==> config.mk <==
export PLATFORM = asap7
export DESIGN_NAME = des_key_schedule
export DESIGN_NICKNAME = d
export VERILOG_FILES = /design/src/rtl/des_pkg.sv /design/src/rtl/des_pc2.sv /design/src/rtl/des_key_schedule.sv
export SDC_FILE = /design/constraint.sdc
export NUM_CORES = 1
export LEC_CHECK = 0
export BUFFER_PORTS_ARGS = -buffer_cell BUFx4_ASAP7_75t_R
export CAP_MARGIN = 20
export CORE_ASPECT_RATIO = 1.25
export CORE_MARGIN = 3
export CORE_UTILIZATION = 50
export CORNER = TC
export DETAILED_ROUTE_END_ITERATION = 12
export GPL_ROUTABILITY_DRIVEN = 0
export PLACE_DENSITY_LB_ADDON = 0.3
export SETUP_SLACK_MARGIN = 15.0
export SLEW_MARGIN = 20
export SYNTH_ARGS = -nofsm -noshare
export SYNTH_HDL_FRONTEND = slang
export SYNTH_HIERARCHICAL = 1
export SYNTH_MINIMUM_KEEP_SIZE = 0
export SYNTH_SLANG_ARGS = --single-unit
==> constraint.sdc <==
# times in ps, capacitances in fF
create_clock -name clk -period 310 [get_ports clk]
set_input_delay 31 -clock clk [delete_from_list [all_inputs] [get_ports clk]]
set_output_delay 31 -clock clk [all_outputs]
set_load 5 [all_outputs]
==> src/rtl/des_pkg.sv <==
// Shared constants and helpers for the DES key schedule: PC-1/PC-2
// selection tables, the per-round rotate amounts and the FSM state type.
package des_pkg;

    typedef logic [0:0] state_t;
    localparam state_t IDLE = 1'b0;
    localparam state_t GEN  = 1'b1;

    // PC-1: entry i names the key_in bit (1 = MSB) that lands in C||D bit i+1
    localparam int PC1_TABLE [56] = '{
        57, 49, 41, 33, 25, 17,  9,
         1, 58, 50, 42, 34, 26, 18,
        10,  2, 59, 51, 43, 35, 27,
        19, 11,  3, 60, 52, 44, 36,
        63, 55, 47, 39, 31, 23, 15,
         7, 62, 54, 46, 38, 30, 22,
        14,  6, 61, 53, 45, 37, 29,
        21, 13,  5, 28, 20, 12,  4
    };

    // PC-2: entry i names the C||D bit that lands in subkey bit i+1
    localparam int PC2_TABLE [48] = '{
        14, 17, 11, 24,  1,  5,
         3, 28, 15,  6, 21, 10,
        23, 19, 12,  4, 26,  8,
        16,  7, 27, 20, 13,  2,
        41, 52, 31, 37, 47, 55,
        30, 40, 51, 45, 33, 48,
        44, 49, 39, 56, 34, 53,
        46, 42, 50, 36, 29, 32
    };

    // Left-rotate amount applied before round 1..16 (sums to 28)
    localparam int SHIFT_TABLE [16] = '{1, 1, 2, 2, 2, 2, 2, 2, 1, 2, 2, 2, 2, 2, 2, 1};

    // Rotate amount for a 1-based round; out-of-range rounds give 1 (never used)
    function automatic logic [1:0] shift_amount(input logic [4:0] round);
        logic [3:0] idx;
        idx = 4'(round - 5'd1);
        if (round >= 5'd1 && round <= 5'd16) begin
            return 2'(SHIFT_TABLE[idx]);
        end
        return 2'd1;
    endfunction

    function automatic logic [1:28] rotl28(input logic [1:28] x, input logic [1:0] n);
        return (n == 2'd2) ? {x[3:28], x[1:2]} : {x[2:28], x[1]};
    endfunction

    function automatic logic [1:28] rotr28(input logic [1:28] x, input logic [1:0] n);
        return (n == 2'd2) ? {x[27:28], x[1:26]} : {x[28], x[1:27]};
    endfunction

endpackage

==> src/rtl/des_pc2.sv <==
// Combinational PC-2 permuted choice: 56-bit C||D to 48-bit round subkey.
// Kept standalone so an unrolled schedule can instantiate one per round.
module des_pc2
    import des_pkg::*;
(
    input  logic [1:56] cd,
    output logic [1:48] subkey
);

    generate
        for (genvar gi = 0; gi < 48; gi++) begin : g_pc2
            assign subkey[gi + 1] = cd[PC2_TABLE[gi]];
        end
    endgenerate

endmodule

==> src/rtl/des_key_schedule.sv <==
// Iterative DES key schedule. One subkey per accepted handshake, in
// encrypt order (K1..K16) or decrypt order (K16..K1). C and D are
// rotated in place; decrypt starts from the unrotated PC-1 halves,
// which equal C16/D16 because the total rotation is a full 28 bits.
module des_key_schedule
    import des_pkg::*;
#(
    parameter bit CHECK_PARITY = 1'b0
)
(
    input  logic        clk,
    input  logic        rst_n,
    input  logic [1:64] key_in,
    input  logic        decrypt,
    input  logic        start,
    output logic        busy,
    output logic [1:48] subkey_out,
    output logic [4:0]  subkey_num,
    output logic        subkey_valid,
    input  logic        subkey_ready,
    output logic        done,
    output logic        key_err
);

    state_t      state_reg, state_next;
    logic [1:28] c_reg, c_next;
    logic [1:28] d_reg, d_next;
    logic [4:0]  count_reg, count_next;
    logic        decrypt_reg, decrypt_next;
    logic        done_reg, done_next;
    logic        key_err_reg, key_err_next;

    logic [1:56] pc1_key;
    logic [1:48] pc2_key;
    logic [7:0]  byte_odd;
    logic        key_bad;

    generate
        for (genvar gi = 0; gi < 56; gi++) begin : g_pc1
            assign pc1_key[gi + 1] = key_in[PC1_TABLE[gi]];
        end
        // DES keys carry odd parity in every byte
        for (genvar gi = 0; gi < 8; gi++) begin : g_parity
            assign byte_odd[gi] = ^key_in[8*gi + 1 : 8*gi + 8];
        end
    endgenerate

    assign key_bad = ~&byte_odd;

    des_pc2 u_pc2 (
        .cd     ({c_reg, d_reg}),
        .subkey (pc2_key)
    );

    // Next-state logic: load on start, rotate on each transfer
    always_comb begin
        state_next   = state_reg;
        c_next       = c_reg;
        d_next       = d_reg;
        count_next   = count_reg;
        decrypt_next = decrypt_reg;
        done_next    = 1'b0;
        key_err_next = key_err_reg;
        case (state_reg)
            IDLE: begin
                if (start) begin
                    state_next   = GEN;
                    count_next   = 5'd1;
                    decrypt_next = decrypt;
                    key_err_next = CHECK_PARITY ? key_bad : 1'b0;
                    if (decrypt) begin
                        c_next = pc1_key[1:28];
                        d_next = pc1_key[29:56];
                    end else begin
                        c_next = rotl28(pc1_key[1:28], shift_amount(5'd1));
                        d_next = rotl28(pc1_key[29:56], shift_amount(5'd1));
                    end
                end
            end
            GEN: begin
                if (subkey_ready) begin
                    if (count_reg == 5'd16) begin
                        state_next = IDLE;
                        count_next = 5'd0;
                        done_next  = 1'b1;
                    end else begin
                        count_next = count_reg + 5'd1;
                        if (decrypt_reg) begin
                            c_next = rotr28(c_reg, shift_amount(5'd17 - count_reg));
                            d_next = rotr28(d_reg, shift_amount(5'd17 - count_reg));
                        end else begin
                            c_next = rotl28(c_reg, shift_amount(count_reg + 5'd1));
                            d_next = rotl28(d_reg, shift_amount(count_reg + 5'd1));
                        end
                    end
                end
            end
            default: state_next = IDLE;
        endcase
    end

    // State registers with asynchronous clear
    always_ff @(posedge clk or negedge rst_n) begin
        if (!rst_n) begin
            state_reg   <= IDLE;
            c_reg       <= '0;
            d_reg       <= '0;
            count_reg   <= '0;
            decrypt_reg <= 1'b0;
            done_reg    <= 1'b0;
            key_err_reg <= 1'b0;
        end else begin
            state_reg   <= state_next;
            c_reg       <= c_next;
            d_reg       <= d_next;
            count_reg   <= count_next;
            decrypt_reg <= decrypt_next;
            done_reg    <= done_next;
            key_err_reg <= key_err_next;
        end
    end

    assign busy         = (state_reg == GEN);
    assign subkey_valid = (state_reg == GEN);
    assign subkey_out   = subkey_valid ? pc2_key : '0;
    assign subkey_num   = subkey_valid ? (decrypt_reg ? 5'd17 - count_reg : count_reg) : 5'd0;
    assign done         = done_reg;
    assign key_err      = key_err_reg;

endmodule

==> run metrics, run 1 <==
status completed; max_cap viols 0; most frequent cells in the layout 122 x BUFx4, 112 x AO221x1, 107 x AND2x2; Post-Syn Area 96.9 um2; yosys warns 33; Clock Latency Late Sink 64 ps; startpoint types flop; post-route ant nets 0; I/O Buffers 116; distinct cell type count after synthesis 31; H-tree Lvls 3; dpl cell area 107 um2; Initial DRT Pass Iterations 5; Seq/Total Area, Yosys 25.0%; proportion of layout cells with a drive suffix above 1 36.2%; nets@finish 949; number of global-route vias before repair 6,882; R2R cell count 6; routed wire length 2.41 mm; gr ovfl total 0; Tcrit/Tclk final 96.7%; # diodes 0; Clk pwr share 7.0%; total negative setup slack 0 ps; Final Cell Area 110 um2; area of the die 398 um2; Clock Sink Count 64; clk slew on worst S/H paths 21 ps; Ports 126; DRC violation count after routing 0; sw frac 45.0%; Critical Path RT 279 ps; global-route usage over all layers 7.00%; Area Growth Syn to Fin 13.6%; DRT iter0 DRCs 391; Leak 77.8 nW; Comb power frac 75.5%; r2r setup slk 19 ps; Rows 56; Setup CP Type reg -> out; CORE AREA 188 um2; hpwl dp 1.69 mm; final hold violations 0; commonest non-fill, non-tap cell in the layout BUFx4; Root Driver BUFx4; crit end category output pin; Cells after Synth 787; CP max stage delay 69 ps; Syn Area/Cell 0.123 um2; Psw 1.10 mW; DR WL M4 392 um; worst ir drop on vdd 7.85 mV; number of vias per cell 7.87; M3 WL 1.16 mm; Final setup viols 0; Final Power 2.44 mW; cells along the critical path BUFx3, AND4x1, XNOR2x2, AND2x4, BUFx6f; Slowest-stage cell, CP DFFASRHQNx1; Fmax 3340 MHz; Yosys reg bits 64; CTS Buffer Depth 2; Int Pwr 1.34 mW; DIE HEIGHT 21.6 um; RR Startpoint busy$_DFF_PN0_; Hold WS 6.39 ps; Flop pwr share 17.5%; Slew Limit Fails 0; Max Used Layer M5; CTS buffer count 9; largest net degree at the start of global routing 79; Routed WL per cell 2.42 um; Worst Skew 4.43 ps; Initial Util 51.6%; CP arrival 269 ps; Power Dens Cells 22,100 mW/mm2; HP Class in -> async; Worst Tran Pin Value 192 ps; Die W 18.4 um; CTS tree done; DRT M2 WL 716 um; routed vias 7,819; Max-slew headroom 40.0%; CP Max Fanout 5; first-pass GRT wire length 3.62 mm; reg2reg end c_reg[22]$_DFFE_PN0P_; fin crit period 300 ps; RSZ-0062 raised after global routing yes
## layout make-up
class | instances | area (um2)
clock buffer | 13 | 1.47
fill | 1022 | 77.8
inverter | 93 | 4.08
multi-input combinational | 488 | 57.1
sequential | 64 | 24.3
tap | 112 | 3.27
tie | 65 | 2.84
timing repair buffer | 159 | 17.0
## what timing repair did
action                                  in CTS  in global routing
endpoints found under the setup margin      54                 68
pin swaps                                    1                  1
resized for setup                           10                  8
endpoints found under the hold margin       16                  0
cloned                                       0                  0
setup buffers                                3                  5
hold buffers                                 3                  0
## stage by stage
| stage | std cells | worst slack (ps) | utilization, % |
|---|---|---|---|
| floorplan | 850 | 33.0 | - |
| global placement | 970 | 30.6 | 57.0 |
| detailed placement | 970 | 29.8 | 57.0 |
| CTS | 989 | 8.30 | 58.2 |
| global route | 994 | 3.04 | 58.6 |
| finish | 994 | 10.2 | 58.6 |
## power groups by stage
| stage | logic, mW | registers (mW) | clock network, mW |
|---|---|---|---|
| floorplan | 1.59 | 0.435 | 0 |
| global placement | 1.79 | 0.435 | 0 |
| detailed placement | 1.79 | 0.437 | 0 |
| CTS | 1.82 | 0.426 | 0.171 |
| global route | 1.92 | 0.431 | 0.178 |
| finish | 1.84 | 0.426 | 0.171 |
## metal layers
layer / track usage, % / vias to the layer above
M7: 0 / -
M6: 0 / 0
M5: 2.53 / 0
M4: 3.46 / 98
M3: 14.1 / 705
M2: 14.1 / 4059
M1: - / 2957
## worst max-delay path by stage
| stage | from | end | slack (ps) |
|---|---|---|---|
| floorplan | count_reg[2]$_DFFE_PN0P_ | d_reg[16]$_DFFE_PN0P_ | 33 |
| global placement | count_reg[1]$_DFFE_PN0P_ | c_reg[24]$_DFFE_PN0P_ | 31 |
| detailed placement | count_reg[1]$_DFFE_PN0P_ | c_reg[24]$_DFFE_PN0P_ | 30 |
| CTS | count_reg[1]$_DFFE_PN0P_ | subkey_num[4] | 8 |
| global route | count_reg[1]$_DFFE_PN0P_ | subkey_num[4] | 3 |
| finish | count_reg[1]$_DFFE_PN0P_ | subkey_num[4] | 10 |
## cell usage after synthesis
cell type    instances  area (um2)
AO221x1            112        16.3
AO211x2              1       0.233
BUFx2              118        8.60
NOR2x1              31        2.71
NOR3x1              28        4.49
AO21x1              34        2.97
AO32x1              56        6.53
INVx1               93        4.07
AND3x1               7       0.612
XOR2x2               2       0.321
TIEHIx1              1      0.0437
DFFASRHQNx1         64        24.3
TIELOx1              1      0.0437
AND4x1               1       0.102
AOI211x1            29        5.07
BUFx6f              12        1.75
OR2x2                2       0.175
XNOR2x2              1       0.160
OR3x1                3       0.262
BUFx3                9       0.787
AND5x1               1       0.117
AND2x4               1       0.146
AOI22x1              1       0.146
OA21x2               2       0.204
AND2x2             108        9.45
OA211x2             29        3.38
OAI22x1              1       0.146
BUFx12f              1       0.262
NAND2x1             33        2.89
OAI21x1              2       0.233
AOI21x1              3       0.350
## logic make-up after synthesis
| logic type | after synthesis | synth area share (%) |
|---|---|---|
| XOR/XNOR | 3 | 0.497 |
| buffers and inverters | 233 | 16.0 |
| AO/OA/AOI/OAI | 270 | 36.8 |
| other | 2 | 0.0903 |
| flip-flops | 64 | 25.0 |
| AND/OR/NAND/NOR | 215 | 21.6 |
## worst max-delay path: cells and delay by family, from the launching register on
kind / cells / cell delay [ps]
buffers and inverters: 2 / 48
and+or+nand+nor: 2 / 50
DFF: 1 / 69
xor gates and xnor gates: 1 / 37
Power figures use the tool's default switching activity.
==> run 2: changes to the inputs <==
HOLD_SLACK_MARGIN = 15.0   (was unset)
SYNTH_HIERARCHICAL = unset   (was 1)
SYNTH_MINIMUM_KEEP_SIZE = unset   (was 0)
==> run 2 against run 1 <==
Net effect:
- die area down 5.2%
- first-iteration DRC count up 6.9%
- clock skew down 0.48 ps
- cell count up 2.6%
- via count up 4.0%
- highest routed layer unchanged
- critical endpoint is now subkey_num[3]
- core utilization up 7.1 points
- wire length up 2.7%
- sequential power up 16%
- worst hold slack better by 12 ps
- count of clock-buffer cells in the layout up 2
==> run metrics, run 2 <==
status completed; Cells after Synth 737; end of the critical path subkey_num[3]; Max-slew headroom 48.3%; reg2reg end d_reg[4]$_DFFE_PN0P_; Tcrit/Tclk final 98.2%; ys flop type DFFASRHQNx1; CTS Buffer Depth 2; R2R cell count 9; Leak 86.0 nW; number of global-route vias before repair 7,110; Critical Path RT 279 ps; commonest non-fill, non-tap cell in the layout AO221x1; Die W 18.0 um; DIE HEIGHT 21.0 um; distinct cell type count after synthesis 30; Root Driver BUFx4; Final Non-Filler Cells 1,020; CP Launch Point count_reg[1]$_DFFE_PN0P_; post-route ant nets 0; Synth top cells by count 112 x AO221x1, 110 x NOR2x1, 91 x INVx1, 64 x DFFASRHQNx1, 62 x BUFx2; post-synthesis adder-cell area fraction 0%; Rows 54; I/O Buffers 116; global-route usage over all layers 7.03%; proportion of layout cells with a drive suffix above 1 36.5%; yosys warns 1; CP arrival 274 ps; Fmax 3280 MHz; RR Startpoint count_reg[2]$_DFFE_PN0P_; Setup CP Type reg -> out; number of vias per cell 7.97; hpwl dp 1.64 mm; Power Dens Cells 26,300 mW/mm2; r2r setup slk 9 ps; leading area contributor after synthesis DFFASRHQNx1; largest net degree at the start of global routing 113; routed wire length 2.47 mm; clk slew on worst S/H paths 21 ps; Yosys reg bits 64; DR WL M4 414 um; fin crit period 305 ps; nets@finish 976; Slew Limit Fails 0; Final setup viols 0; Initial Util 51.6%; final hold violations 0; Seq/Total Area, Yosys 27.0%; CORE AREA 174 um2; DRT M2 WL 690 um; first-pass GRT wire length 3.52 mm; Ports 126; # diodes 0; most frequent cells in the layout 112 x AO221x1, 111 x BUFx4, 100 x NOR2x1; worst ir drop on vdd 8.14 mV; Routed WL per cell 2.42 um; Area Growth Syn to Fin 27.3%; CP Max Fanout 9; largest family of logic cells by synthesized area compound AO/OA/AOI/OAI gates; simple logic cell fraction of the synthesized area 21.8%; Syn Area/Cell 0.122 um2; DRC violation count after routing 0; count leader, synth AO221x1; Clock Sink Count 64; Worst Skew 3.95 ps; CTS buffer count 9; Worst Tran Pin Value 165 ps; Post-Syn Area 89.7 um2; HP Class in -> reg; startpoint types flop; area fraction of the dominant cell type after synthesis 27.0%; final worst slack 5.43 ps; area of the die 377 um2; Initial DRT Pass Iterations 4; DRT iter0 DRCs 418; CTS tree done; complex-gate fraction of the synthesized area 37.9%; top cells by area, synth DFFASRHQNx1 27%, AO221x1 18%, NOR2x1 11%, AND2x2 5.9%, BUFx2 5.0%; max_cap viols 0; XOR/XNOR Fraction of Synth Area 0.358%; asr flop ratio synth 100%; H-tree Lvls 3; pre-CTS setup slack 17.2 ps; RSZ-0062 raised after global routing yes; routed vias 8,130; M3 WL 1.25 mm; crit end category output pin; gr ovfl total 0; Clock Latency Late Sink 64 ps; Placed Cells 965
-- run 2: logic make-up after synthesis --
group	after synthesis
AO/OA/AOI/OAI	269
AND/OR/NAND/NOR	221
buffers and inverters	179
flip-flops	64
XOR/XNOR	2
other	2
-- run 2: final cells by class --
class	instances	area, um2
flip-flops and latches	64	24.3
multi-input cells	492	54.5
inverters	92	4.04
repair buffers	183	23.5
tie cells	65	2.84
well taps	108	3.15
fillers	927	59.8
clock buffers	15	1.82
clock inverters	1	0.0729
-- run 2: worst min path at each step --
stage,end,slack (ps),cells after the start,start
after floorplan,busy$_DFF_PN0_,10,0,rst_n
after global placement,count_reg[4]$_DFFE_PN0P_,66,3,start
after detailed placement,count_reg[4]$_DFFE_PN0P_,67,3,start
after CTS,count_reg[1]$_DFFE_PN0P_,16,3,subkey_ready
after global routing,count_reg[1]$_DFFE_PN0P_,17,3,subkey_ready
final,count_reg[1]$_DFFE_PN0P_,18,3,subkey_ready
-- run 2: power breakdown --
group / leakage [nW] / internal [mW] / switching (mW)
registers: 10.8 / 0.408 / 0.0854
clock network: 2.38 / 0.108 / 0.0900
logic: 72.8 / 1.17 / 1.14
-- run 2: timing repair --
item | CTS | global route
endpoints found under the setup margin | 45 | 97
cloned | 0 | 18
hold endpoints to repair | 66 | 0
hold buffers | 5 | 0
setup buffers | 4 | 12
pin swaps | 0 | 46
gates resized for setup | 5 | 81
-- run 2: per-layer routing --
| metal | up-vias | global-route usage, % | share of wire [%] |
|---|---|---|---|
| M7 | - | 0 | 0 |
| M6 | 0 | 0 | 0 |
| M5 | 0 | 2.40 | 4.5 |
| M4 | 110 | 3.28 | 17 |
| M3 | 831 | 14.8 | 51 |
| M2 | 4227 | 13.7 | 28 |
| M1 | 2962 | - | - |
-- run 2: worst max-delay path: stages, from the launching register on --
cell and delay [ps]:
DFFASRHQNx1 67, BUFx3 34, AO21x1 23, XNOR2x2 35, AND2x2 19, BUFx4 30
-- run 2: per-stage QoR --
step | hold WS, ps | instance area [um2] | total power [mW] | TNS [ps] | utilization [%]
floorplan | 9.84 | 92.5 | 2.12 | 0 | -
global placement | 65.8 | 104 | 2.40 | 0 | 59.8
CTS | 16.1 | 107 | 2.63 | 0 | 61.4
detailed placement | 66.6 | 104 | 2.42 | 0 | 59.8
global route | 16.6 | 114 | 3.11 | -1.42 | 65.6
finish | 17.9 | 114 | 3.00 | 0 | 65.6
==> run 3: changes to the inputs <==
GPL_TIMING_DRIVEN = 0   (was unset)
==> run 3 against run 2 <==
Net effect:
- wire length increased by 18%
- power rose by 6.9%
- worst hold slack better by 0.76 ps
- critical path depth rose by 3
- non-clock buffer count increased by 62
- clock power barely moved
- via count increased by 7.6%
- count of clock-buffer cells in the layout stayed put
==> run metrics, run 3 (synthesis results as in run 2) <==
status completed; CP Max Fanout 10; Final setup viols 0; Fill cells 889; routed wire length 2.92 mm; area of the die 377 um2; DRT iter0 DRCs 410; global-route usage over all layers 8.78%; Final Power 3.21 mW; # diodes 0; Critical Path RT 356 ps; Initial DRT Pass Iterations 4; post-route ant nets 0; worst ir drop on vdd 8.13 mV; RR Startpoint count_reg[0]$_DFFE_PN0P_; pre-CTS setup slack -3.61 ps; Slew Limit Fails 0; r2r setup slk 5 ps; HP Class in -> async; Root Driver BUFx4; Power Dens Cells 26,400 mW/mm2; CTS tree done; Setup CP Type reg -> reg; Ports 126; Area Growth Syn to Fin 35.3%; Routed WL per cell 2.70 um; DRC violation count after routing 0; clk slew on worst S/H paths 23 ps; most frequent cells in the layout 112 x AO221x1, 90 x INVx1, 80 x NOR2x1; number of global-route vias before repair 7,646; CORE AREA 174 um2; proportion of layout cells with a drive suffix above 1 42.7%; sequential cell area 24.3 um2; max_cap viols 0; largest net degree at the start of global routing 60; CTS buffer count 9; Worst Tran Pin Value 177 ps; Rows 54; hpwl dp 2.11 mm; CP arrival 351 ps; end of the critical path d_reg[23]$_DFFE_PN0P_; Worst Skew 3.86 ps; H-tree Lvls 3; final worst slack 4.95 ps; Leak 98.6 nW; gr ovfl total 0; R2R cell count 8; Clock Sink Count 64; Clock Latency Late Sink 64 ps; Final Util 69.7%; crit end category flop; Die W 18.0 um; CP Launch Point count_reg[0]$_DFFE_PN0P_; reg2reg end d_reg[23]$_DFFE_PN0P_; RSZ-0062 raised after global routing yes; Max-slew headroom 44.7%; DIE HEIGHT 21.0 um; Fmax 3280 MHz; I/O Buffers 115; commonest non-fill, non-tap cell in the layout AO221x1; CTS Buffer Depth 2; first-pass GRT wire length 4.21 mm; routed vias 8,747; nets@finish 1,038; Initial Util 51.6%; multi-input logic area 55.7 um2; fin crit period 305 ps; final hold violations 0; startpoint types flop; Tcrit/Tclk final 98.4%; number of vias per cell 8.08
[run 3: worst min-delay path by stage]
stage / from / end / slack [ps]
floorplan: rst_n / busy$_DFF_PN0_ / 10
global placement: start / count_reg[4]$_DFFE_PN0P_ / 67
detailed placement: start / count_reg[4]$_DFFE_PN0P_ / 67
CTS: rst_n / c_reg[6]$_DFFE_PN0P_ / 28
global route: rst_n / c_reg[6]$_DFFE_PN0P_ / 20
finish: rst_n / c_reg[6]$_DFFE_PN0P_ / 19
[run 3: cell type report]
| class | count | share of cell area [%] |
|---|---|---|
| tie | 65 | 2.34 |
| clock inverter | 1 | 0.0601 |
| sequential | 64 | 20.0 |
| tap | 108 | 2.60 |
| inverter | 92 | 3.34 |
| clock buffer | 15 | 1.50 |
| buffer | 87 | 8.77 |
| multi-input combinational | 492 | 45.9 |
| timing repair buffer | 158 | 15.5 |
[run 3: critical path: stages, from the launching register on]
cell         delay [ps]
DFFASRHQNx1          58
BUFx3                25
OR4x1                42
OA21x2               27
NAND2x2              23
BUFx12f              26
BUFx12f              22
AO221x1              28
AO32x2               29
[run 3: where the power goes]
group | switching (mW) | internal, mW | total (mW)
Combinational | 1.22 | 1.29 | 2.50
Sequential | 0.0963 | 0.408 | 0.505
Clock | 0.0925 | 0.108 | 0.200
Total | 1.40 | 1.80 | 3.21
[run 3: per-stage QoR]
stage	cell area (um2)	TNS (ps)	hold slack (ps)	cells
after floorplan	92.5	0	9.84	800
after global placement	107	-0.142	66.5	1023
after detailed placement	107	-7.99	67.1	1023
after CTS	116	0	27.9	1070
after global routing	121	0	19.7	1082
final	121	0	18.7	1082
[run 3: metal layers]
| layer | track usage [%] | routed length [um] | up-vias |
|---|---|---|---|
| M6 | 0 | 4 | 0 |
| M1 | - | - | 3086 |
| M5 | 2.99 | 150 | 5 |
| M4 | 3.89 | 515 | 149 |
| M2 | 17.4 | 809 | 4531 |
| M3 | 18.4 | 1440 | 976 |
| M7 | 0 | 0 | - |
[run 3: what timing repair did]
action                                 in CTS  in global routing
setup buffers                              17                  9
setup endpoints to repair                 108                108
hold buffers                                7                  0
gates cloned                                7                  3
pin swaps                                   8                  8
endpoints found under the hold margin      67                  0
gates resized for setup                   116                106
